File: src/rtl/ch_msg_decoder_pkg.sv
// Shared constants and types for the IFM/PBM message decoder: ASCII bytes,
// unit codes, parser states and the digit-to-node map.
package ch_msg_decoder_pkg;

    localparam logic [7:0] ChI    = 8'h49;
    localparam logic [7:0] ChF    = 8'h46;
    localparam logic [7:0] ChM    = 8'h4D;
    localparam logic [7:0] ChP    = 8'h50;
    localparam logic [7:0] ChB    = 8'h42;
    localparam logic [7:0] ChS    = 8'h53;
    localparam logic [7:0] ChU    = 8'h55;
    localparam logic [7:0] ChE    = 8'h45;
    localparam logic [7:0] ChC    = 8'h43;
    localparam logic [7:0] ChR    = 8'h52;
    localparam logic [7:0] ChDash = 8'h2D;
    localparam logic [7:0] ChHash = 8'h23;

    typedef enum logic [1:0] {
        UnitEmpty = 2'd0,
        UnitE     = 2'd1,
        UnitC     = 2'd2,
        UnitR     = 2'd3
    } unit_code_e;

    typedef enum logic [4:0] {
        StIdle,
        StIfmHdr0, StIfmHdr1, StIfmHdr2, StIfmHdr3,
        StIfmUnit,
        StIfmTail0, StIfmTail1, StIfmTail2,
        StPbmHdr0, StPbmHdr1, StPbmHdr2, StPbmHdr3,
        StPbmBody0, StPbmBody1, StPbmBody2, StPbmBody3, StPbmBody4,
        StPbmTail0, StPbmTail1
    } state_e;

    function automatic logic [7:0] to_upper(input logic [7:0] b);
        if (b >= 8'h61 && b <= 8'h7A) return b - 8'h20;
        return b;
    endfunction

    function automatic unit_code_e letter_to_unit(input logic [7:0] b);
        case (b)
            ChE:     return UnitE;
            ChC:     return UnitC;
            ChR:     return UnitR;
            default: return UnitEmpty;
        endcase
    endfunction

    function automatic logic [5:0] digit_to_node(input logic [7:0] d);
        case (d)
            8'h31:   return 6'd22;
            8'h32:   return 6'd10;
            8'h33:   return 6'd23;
            8'h34:   return 6'd11;
            default: return 6'd0;
        endcase
    endfunction

endpackage

File: src/rtl/ch_msg_decoder_unit_table.sv
// Unit-code register file: one synchronous write port, one combinational read port.
module unit_table
    import ch_msg_decoder_pkg::*;
#(
    parameter int unsigned MAX_UNITS = 4,
    parameter int unsigned CODE_W    = 2,
    parameter int unsigned IDX_W     = $clog2(MAX_UNITS)
) (
    input  logic              clk,
    input  logic              rst_n,
    input  logic              we,
    input  logic [IDX_W-1:0]  wr_idx,
    input  logic [CODE_W-1:0] wr_data,
    input  logic [IDX_W-1:0]  rd_idx,
    output logic [CODE_W-1:0] rd_data
);

    logic [CODE_W-1:0] mem_q [MAX_UNITS];

    always_ff @(posedge clk or negedge rst_n) begin
        if (!rst_n) begin
            for (int i = 0; i < int'(MAX_UNITS); i++) mem_q[i] <= '0;
        end else if (we) begin
            mem_q[wr_idx] <= wr_data;
        end
    end

    // Out-of-range indices read as empty.
    always_comb begin
        rd_data = '0;
        if (int'(rd_idx) < int'(MAX_UNITS)) rd_data = mem_q[rd_idx];
    end

endmodule

File: src/rtl/ch_msg_decoder.sv
// UART message decoder: collects unit codes from IFM frames during the IFM
// phase, then reports end points carried by PBM frames.
module ch_msg_decoder
    import ch_msg_decoder_pkg::*;
#(
    parameter int unsigned MAX_UNITS = 4,
    parameter int unsigned CODE_W    = 2,
    parameter int unsigned PHASE_DLY = 500000000,
    parameter int unsigned BYTE_TMO  = 5000000,
    localparam int unsigned IdxW     = $clog2(MAX_UNITS),
    localparam int unsigned CntW     = IdxW + 1
) (
    input  logic              clk,
    input  logic              rst_n,
    input  logic              rx_valid,
    input  logic [7:0]        rx_data,
    input  logic [IdxW-1:0]   rd_idx,
    output logic [CODE_W-1:0] rd_code,
    output logic [CntW-1:0]   unit_count,
    output logic              ifm_done,
    output logic              pbm_valid,
    output logic [5:0]        end_point,
    output logic              frame_err,
    output logic              overflow
);

    localparam int unsigned PhaseW = $clog2(PHASE_DLY + 1);
    localparam int unsigned TmoW   = $clog2(BYTE_TMO + 1);

    state_e            state_q, state_d;
    unit_code_e        unit_q, unit_d;
    logic [5:0]        node_q, node_d;
    logic [5:0]        end_point_q, end_point_d;
    logic [CntW-1:0]   count_q, count_d;
    logic [PhaseW-1:0] phase_cnt_q, phase_cnt_d;
    logic [TmoW-1:0]   tmo_cnt_q;
    logic              ifm_done_q, overflow_q, overflow_d, frame_err_q, frame_err_d;
    logic              tbl_we, ok, idle_like, start_ok, timeout, full;
    state_e            nxt, start_state;
    logic [7:0]        b;

    assign b           = to_upper(rx_data);
    assign full        = (count_q == CntW'(MAX_UNITS));
    assign start_ok    = (!ifm_done_q && b == ChI) || (ifm_done_q && b == ChP);
    assign start_state = (b == ChI) ? StIfmHdr0 : StPbmHdr0;
    // Frame-complete states last one cycle and accept a new start byte like IDLE.
    assign idle_like   = (state_q == StIdle) || (state_q == StIfmTail2) ||
                         (state_q == StPbmTail1);
    assign timeout     = !idle_like && !rx_valid && (tmo_cnt_q == TmoW'(BYTE_TMO - 1));
    assign phase_cnt_d = (phase_cnt_q == PhaseW'(PHASE_DLY)) ? phase_cnt_q
                                                             : phase_cnt_q + 1'b1;

    always_comb begin
        state_d     = state_q;
        unit_d      = unit_q;
        node_d      = node_q;
        end_point_d = end_point_q;
        count_d     = count_q;
        overflow_d  = overflow_q;
        frame_err_d = 1'b0;
        tbl_we      = 1'b0;
        ok          = 1'b0;
        nxt         = StIdle;

        unique case (state_q)
            StIfmHdr0:  begin ok = (b == ChF);    nxt = StIfmHdr1;  end
            StIfmHdr1:  begin ok = (b == ChM);    nxt = StIfmHdr2;  end
            StIfmHdr2:  begin ok = (b == ChDash); nxt = StIfmHdr3;  end
            StIfmHdr3:  begin ok = (b == ChE || b == ChC || b == ChR); nxt = StIfmUnit; end
            StIfmUnit:  begin ok = (b == ChU);    nxt = StIfmTail0; end
            StIfmTail0: begin ok = (b == ChDash); nxt = StIfmTail1; end
            StIfmTail1: begin ok = (b == ChHash); nxt = StIfmTail2; end
            StPbmHdr0:  begin ok = (b == ChB);    nxt = StPbmHdr1;  end
            StPbmHdr1:  begin ok = (b == ChM);    nxt = StPbmHdr2;  end
            StPbmHdr2:  begin ok = (b == ChDash); nxt = StPbmHdr3;  end
            StPbmHdr3:  begin ok = (b == ChS);    nxt = StPbmBody0; end
            StPbmBody0: begin ok = (b == ChU);    nxt = StPbmBody1; end
            StPbmBody1: begin ok = (b == ChDash); nxt = StPbmBody2; end
            StPbmBody2: begin ok = (b == ChB);    nxt = StPbmBody3; end
            StPbmBody3: begin ok = (b >= 8'h31 && b <= 8'h34); nxt = StPbmBody4; end
            StPbmBody4: begin ok = (b == ChDash); nxt = StPbmTail0; end
            StPbmTail0: begin ok = (b == ChHash); nxt = StPbmTail1; end
            default:    begin ok = 1'b0;          nxt = StIdle;     end
        endcase

        if (idle_like) begin
            state_d = (rx_valid && start_ok) ? start_state : StIdle;
        end else if (timeout) begin
            state_d     = StIdle;
            frame_err_d = 1'b1;
        end else if (rx_valid) begin
            if (ok) begin
                state_d = nxt;
                if (state_q == StIfmHdr3)  unit_d = letter_to_unit(b);
                if (state_q == StPbmBody3) node_d = digit_to_node(b);
                if (state_q == StPbmTail0) end_point_d = node_q;
                if (state_q == StIfmTail1) begin
                    if (full) begin
                        overflow_d = 1'b1;
                    end else begin
                        tbl_we  = 1'b1;
                        count_d = count_q + 1'b1;
                    end
                end
            end else begin
                frame_err_d = 1'b1;
                state_d     = start_ok ? start_state : StIdle;
            end
        end
    end

    always_ff @(posedge clk or negedge rst_n) begin
        if (!rst_n) begin
            state_q     <= StIdle;
            unit_q      <= UnitEmpty;
            node_q      <= '0;
            end_point_q <= '0;
            count_q     <= '0;
            phase_cnt_q <= '0;
            tmo_cnt_q   <= '0;
            ifm_done_q  <= 1'b0;
            overflow_q  <= 1'b0;
            frame_err_q <= 1'b0;
        end else begin
            state_q     <= state_d;
            unit_q      <= unit_d;
            node_q      <= node_d;
            end_point_q <= end_point_d;
            count_q     <= count_d;
            phase_cnt_q <= phase_cnt_d;
            overflow_q  <= overflow_d;
            frame_err_q <= frame_err_d;
            ifm_done_q  <= ifm_done_q || (phase_cnt_d == PhaseW'(PHASE_DLY)) ||
                           (count_d == CntW'(MAX_UNITS));
            if (rx_valid) begin
                tmo_cnt_q <= '0;
            end else if (tmo_cnt_q != TmoW'(BYTE_TMO)) begin
                tmo_cnt_q <= tmo_cnt_q + 1'b1;
            end
        end
    end

    unit_table #(
        .MAX_UNITS (MAX_UNITS),
        .CODE_W    (CODE_W),
        .IDX_W     (IdxW)
    ) u_unit_table (
        .clk     (clk),
        .rst_n   (rst_n),
        .we      (tbl_we),
        .wr_idx  (count_q[IdxW-1:0]),
        .wr_data (CODE_W'(unit_q)),
        .rd_idx  (rd_idx),
        .rd_data (rd_code)
    );

    assign unit_count = count_q;
    assign ifm_done   = ifm_done_q;
    assign pbm_valid  = (state_q == StPbmTail1);
    assign end_point  = end_point_q;
    assign frame_err  = frame_err_q;
    assign overflow   = overflow_q;

endmodule

File: config.mk
export PLATFORM = asap7
export DESIGN_NAME = ch_msg_decoder
export DESIGN_NICKNAME = d
export VERILOG_FILES = /design/src/rtl/ch_msg_decoder_pkg.sv /design/src/rtl/ch_msg_decoder_unit_table.sv /design/src/rtl/ch_msg_decoder.sv
export SDC_FILE = /design/constraint.sdc
export NUM_CORES = 1
export LEC_CHECK = 0
export BUFFER_PORTS_ARGS = -buffer_cell BUFx4_ASAP7_75t_R
export CAP_MARGIN = 20
export CORE_MARGIN = 2
export CORE_UTILIZATION = 40
export CORNER = WC
export DETAILED_ROUTE_END_ITERATION = 7
export PLACE_DENSITY_LB_ADDON = 0.2
export RECOVER_POWER = 50
export SKIP_CTS_REPAIR_TIMING = 1
export SYNTH_ARGS = -nofsm -noshare
export SYNTH_HDL_FRONTEND = slang
export SYNTH_HIERARCHICAL = 1
export SYNTH_MINIMUM_KEEP_SIZE = 0
export SYNTH_SLANG_ARGS = --single-unit
File: constraint.sdc
# times in ps, capacitances in fF
create_clock -name clk -period 750 [get_ports clk]
set_input_delay 150 -clock clk [delete_from_list [all_inputs] [get_ports clk]]
set_output_delay 150 -clock clk [all_outputs]
set_load 0.5 [all_outputs]
==> impl_metrics.toml, run 1 <==
[finish]
fin_area_um2 = 78.3
diodes = 0
mostFrequentLayoutCells = "DFFASRHQNx1, TIEHIx1, INVx1"
utilization_pct = 47.4
fin_nets = 600
area_growth_syn_to_layout_pct = 14.1
drive_above_1_share_pct = 26.5

[timing]
timing.final.crit_share_pct = 88.5
max_freq_mhz = 1510
finalMaxSlewViolations = 65
skew_ps = 8.10
holdWs_ps = 79.1
finalSetupTns_ps = 0
worst_pin_slew_ps = 447
period_minus_slack_ps = 663
setup_viol = 0
hold_viol = 0
relSlewSlack_pct = -39.7
rsz0062_at_grt = "false"

[floorplan]
initial_core_util_pct = 41.5
top_level_ports = 28
fp.dieArea_um2 = 292
rows = 47
die_w_um = 17.1
coreArea_um2 = 165
die_h_um = 17.1

[setup_path]
cp_top_family = "simple AND/OR/NAND/NOR gates"
crit_path_start_kind = "flop"
path_max_fanout = 11
cpPeakStageDelay_ps = 155
crit_path_top_delay_cell = "DFFASRHQNx1"
reg2reg_depth = 10
setup.worst_path.end_class = "flop"
cp.required_ps = 817
path_cells = "NAND2x1 > NOR2x1 > AO21x1 > XNOR2x2 > AND5x1 > OA211x2 > AND2x2 > NAND2x1 > NOR2x1 > OA21x2"
crit_type = "reg2reg"
arrival_ps = 731
worst-path-buf-inv = 0
cp.depth = 10

[worst_hold_path]
whs_path_depth = 1
min_path_type = "reg2reg"

[pwr]
power_density_mw_per_mm2 = 1740
power_mw = 0.136
irDropWorstVdd_v = 0.000591
cellLeakagePower_nw = 825

[route]
num_vias = 4684
wl_m3_um = 645
wl_per_cell_um = 1.86
routed_wl_mm = 1.27
drtIter0Drc = 156
m4_length_um = 76
m2_length_um = 528
ant_nets = 0
drcViolationCount = 0
viasPerCell = 6.83
first_pass_iters = 4

[placement]
finalWeightedCongestion = 0.539
numPortBuffers = 26
placed_area_um2 = 76.5
dp_hpwl_um = 932

[clock_network]
tritoncts = "done"
clockRootBuffer = "BUFx4"
cts_buffers = 9
cts_htree_levels = 3
clk_pin_slew_ps = 41
clkSinkCount = 81
clock_path_buffers = 2
clock_latency_ps = 97

[logic_synthesis]
yosysWarnings = 33
synth_area_um2 = 68.6
synthCells = 482
yosysUniqueCellTypes = 35
syn_area_per_cell_um2 = 0.142
ys_seq_area_share_pct = 44.8
ys_ff_latch = 81

[global_route]
grt.overflow.total = 0
grt_max_degree = 65
grt_pass1_wl_mm = 2.09
grt_usage_pct = 5.50
first_global_vias = 4310

[run_status]
status = "complete, but fails checks"
violations = "max-slew violations"

[job]
drv_cap = 0
## final timing paths
path | slack, ps | startpoint | to
min | 79 | node_q[0] | end_point[0]
max in group asynchronous | 359 | rst_n | node_q[3]
min reg2reg | 79 | node_q[0] | end_point[0]
max | 87 | state_q[3] | u_unit_table/mem_q[3]
max reg2reg | 87 | state_q[3] | u_unit_table/mem_q[3]
min in group asynchronous | 145 | rst_n | tmo_cnt_q[18]
## cells in the mapped netlist
library cell | count | area share (%)
AO22x1 | 3 | 0.57
OR5x1 | 6 | 1.0
AO221x1 | 2 | 0.43
OR2x2 | 20 | 2.6
OR3x1 | 30 | 3.8
TIEHIx1 | 2 | 0.13
NAND2x2 | 1 | 0.21
DFFASRHQNx1 | 81 | 45
XNOR2x1 | 1 | 0.26
INVx1 | 54 | 3.4
OA31x2 | 1 | 0.32
AND3x1 | 32 | 4.1
OAI21x1 | 12 | 2.0
TIELOx1 | 1 | 0.064
NOR2x1 | 21 | 2.7
AOI211x1 | 2 | 0.51
BUFx3 | 1 | 0.13
NAND2x1 | 32 | 4.1
AND2x2 | 21 | 2.7
OR4x1 | 17 | 2.5
OA21x2 | 19 | 2.8
AND4x1 | 14 | 2.1
OA211x2 | 11 | 1.9
XNOR2x2 | 13 | 3.0
AO21x2 | 2 | 0.30
AOI21x1 | 7 | 1.2
BUFx6f | 2 | 0.43
NOR3x1 | 1 | 0.23
AND5x1 | 10 | 1.7
AND3x4 | 1 | 0.30
AO21x1 | 27 | 3.4
INVx2 | 1 | 0.085
NAND3x1 | 1 | 0.23
BUFx2 | 14 | 1.5
XOR2x2 | 19 | 4.4
## registers in the layout, summed over array words and instances, names as in the netlist
| signal | count |
|---|---|
| node_q | 4 |
| end_point | 4 |
| unit_count | 3 |
| tmo_cnt_q | 23 |
| overflow | 1 |
| u_unit_table/mem_q | 8 |
| ifm_done | 1 |
| unit_q | 2 |
| state_q | 5 |
| frame_err | 1 |
| phase_cnt_q | 29 |
## routing by layer
metal | part of all wire (%) | global-route usage (%)
M3 | 51 | 10.9
M7 | 0 | 0
M6 | 0 | 0
M5 | 1.7 | 1.36
M2 | 41 | 12.9
M4 | 6.0 | 1.62
## per-stage QoR
stage	cells	setup slack (ps)
after floorplan	561	123
after global placement	670	96.3
after detailed placement	670	89.6
after CTS	686	92.3
after global routing	686	71.1
final	686	86.6
## layout make-up
class                      instances  area (um2)
sequential                        81        30.7
clock inverter                     5       0.656
tap                               94        2.74
tie                               82        3.59
timing repair buffer              32        3.03
multi-input combinational        326        33.9
clock buffer                      11        1.20
fill                             850        86.9
inverter                          55        2.42
## where the power goes
group	switching, mW	leakage, nW	total, mW	internal, mW
clock	0.0369	27.2	0.0621	0.0251
sequential	0.000519	167	0.0615	0.0608
combinational	0.00774	631	0.0124	0.00405
## cells by family (layout without fill, tap and decap cells)
family / after synthesis / in the layout / synth area share (%)
buffers and inverters: 72 / 103 / 5.57
AOI/OAI and AO/OA: 86 / 86 / 13.5
other: 3 / 82 / 0.191
and+or+nand+nor: 207 / 207 / 28.2
DFF: 81 / 81 / 44.8
xor gates and xnor gates: 33 / 33 / 7.74
## worst reg2reg max path, delay by kind of cell (launching register included)
family          cells  stage delay, ps
compound gates      3             153
xor+xnor            1              43
flops               1             155
simple gates        6             282
No activity file was read; power rests on OpenSTA's default activity.
==> run 2, diff against run 1 <==
--- a/config.mk
+++ b/config.mk
@@ -12,5 +12,4 @@
 export CORNER = WC
 export DETAILED_ROUTE_END_ITERATION = 7
-export PLACE_DENSITY_LB_ADDON = 0.2
 export RECOVER_POWER = 50
 export SKIP_CTS_REPAIR_TIMING = 1
==> constraint.sdc (replaced) <==
# times in ps, capacitances in fF
create_clock -name clk -period 750 [get_ports clk]
set_input_delay 112.5 -clock clk [delete_from_list [all_inputs] [get_ports clk]]
set_output_delay 112.5 -clock clk [all_outputs]
set_load 0.5 [all_outputs]
==> run 2 against run 1 <==
Flip-flop and latch count did not move; utilization down 0.21 points; cell count shrank 0.44%; clock skew decreased by 0.35 ps; worst setup slack lost 1.8 ps; highest routed layer unchanged; sequential share of layout area up 0.18 points; register-to-register slack got worse by 2 ps; fmax fell by 0.27%; the flow still finishes with violations (max-slew violations); combinational power barely moved; non-clock buffer count decreased by 3; wire length shrank 3.3%.
==> impl_metrics.toml, run 2 (synthesis results as in run 1) <==
[floorplan]
rows = 47
die_w_um = 17.1
top_level_ports = 28
fp.dieArea_um2 = 292
initial_core_util_pct = 41.5
die_h_um = 17.1
coreArea_um2 = 165

[timing]
finalSetupTns_ps = 0
hold_viol = 0
rsz0062_at_grt = "false"
period_minus_slack_ps = 665
max_freq_mhz = 1500
timing.final.crit_share_pct = 88.7
skew_ps = 7.75
setup_viol = 0
worst_pin_slew_ps = 447
holdWs_ps = 76.8
relSlewSlack_pct = -39.8
finalMaxSlewViolations = 66

[global_route]
grt_usage_pct = 5.25
first_global_vias = 4165
grt_pass1_wl_mm = 2.01
grt_max_degree = 66
grt.overflow.total = 0

[setup_path]
worst-path-buf-inv = 1
crit_path_top_delay_cell = "DFFASRHQNx1"
cp.required_ps = 818
crit_top_cell = "OA211x2"
crit_path_start_kind = "flop"
setup.worst_path.end_class = "flop"
path_max_fanout = 13
cp_top_family = "compound AO/OA/AOI/OAI gates"
crit_type = "reg2reg"
arrival_ps = 733
path_cells = "INVx1 > OA211x2 > AO21x1 > XNOR2x2 > AND5x1 > OA211x2 > AND2x2 > NAND2x1 > NOR2x1 > OA21x2"
reg2reg_from = "state_q[1]"
crit_start = "state_q[1]"
cpPeakStageDelay_ps = 150

[worst_hold_path]
min_from = "rx_valid"
min_path_type = "in2reg"

[placement]
dp_hpwl_um = 914
numPortBuffers = 26
dp_cells = 667
finalWeightedCongestion = 0.549

[clock_network]
clockRootBuffer = "BUFx4"
clock_path_buffers = 2
clk_pin_slew_ps = 39
clkSinkCount = 81
tritoncts = "done"
cts_buffers = 9
clock_latency_ps = 95
cts_htree_levels = 3

[job]
drv_cap = 0

[finish]
fin_nets = 597
reg_top3 = "phase_cnt_q: 29 flops, tmo_cnt_q: 23 flops, u_unit_table/mem_q: 8 flops"
final.fill_count = 877
mostFrequentLayoutCells = "DFFASRHQNx1, TIEHIx1, INVx1"
fin_cells = 683
regMostFlops = "phase_cnt_q"
largest_register_ff_count = 29
drive_above_1_share_pct = 26.1
area_growth_syn_to_layout_pct = 13.6
diodes = 0

[pwr]
power_mw = 0.137
power_density_mw_per_mm2 = 1750
irDropWorstVdd_v = 0.000600
cellLeakagePower_nw = 821

[route]
wl_per_cell_um = 1.80
m2_length_um = 517
viasPerCell = 6.74
num_vias = 4603
routed_wl_mm = 1.23
drcViolationCount = 0
wl_m3_um = 615
ant_nets = 0
m4_length_um = 73
first_pass_iters = 2
drtIter0Drc = 134

[run_status]
violations = "max-slew violations"
status = "complete, but fails checks"
-- run 2: changes by cell type in the layout (fill, tap and decap cells not counted) --
cell / previous run / this run
BUFx8: 0 / 1
BUFx2: 9 / 7
INVx5: 0 / 2
CKINVDCx5p33: 1 / 0
INVx4: 3 / 0
-- run 2: final timing paths --
| check | endpoint | slack (ps) | cells after the start |
|---|---|---|---|
| setup / recovery | u_unit_table/mem_q[3] | 85 | 10 |
| hold / removal | node_q[1] | 77 | 2 |
| setup reg to reg | u_unit_table/mem_q[3] | 85 | 10 |
| hold reg to reg | overflow | 81 | 1 |
| max in group asynchronous | node_q[2] | 395 | 2 |
| min in group asynchronous | tmo_cnt_q[15] | 107 | 1 |
-- run 2: stage by stage --
stage	setup WS, ps	util (%)	area (um2)
after floorplan	126	-	72.0
after global placement	108	46.2	76.2
after detailed placement	94.7	46.2	76.2
after CTS	82.8	47.2	78.0
after global routing	58.3	47.2	77.9
final	84.8	47.2	77.9
-- run 2: power by group --
part / switching (mW) / total, mW / internal, mW
registers: 0.000525 / 0.0616 / 0.0609
logic: 0.00769 / 0.0124 / 0.00404
clock network: 0.0341 / 0.0627 / 0.0286
-- run 2: cell type report --
cell class	instances	area [um2]	area share, %
Clock buffer	13	1.44	1.85
Clock inverter	3	0.277	0.356
Inverter	55	2.42	3.11
Multi-Input combinational cell	326	33.9	43.5
Sequential cell	81	30.7	39.4
Tap cell	94	2.74	3.52
Tie cell	82	3.59	4.60
Timing Repair Buffer	29	2.81	3.61
-- run 2: worst reg2reg max path: cells and delay by family, from the launching register on --
family	cells	stage delay, ps
AO/OA/AOI/OAI	4	219
flip-flops	1	150
AND/OR/NAND/NOR	4	172
XOR/XNOR	1	43
buffers and inverters	1	55
-- run 2: metal layers --
metal	global-route usage, %	vias up	part of all wire, %
M5	1.38	0	1.9
M3	10.4	167	50
M7	0	-	0
M6	0	0	0
M4	1.43	28	5.9
M2	12.3	2632	42
M1	-	1776	-
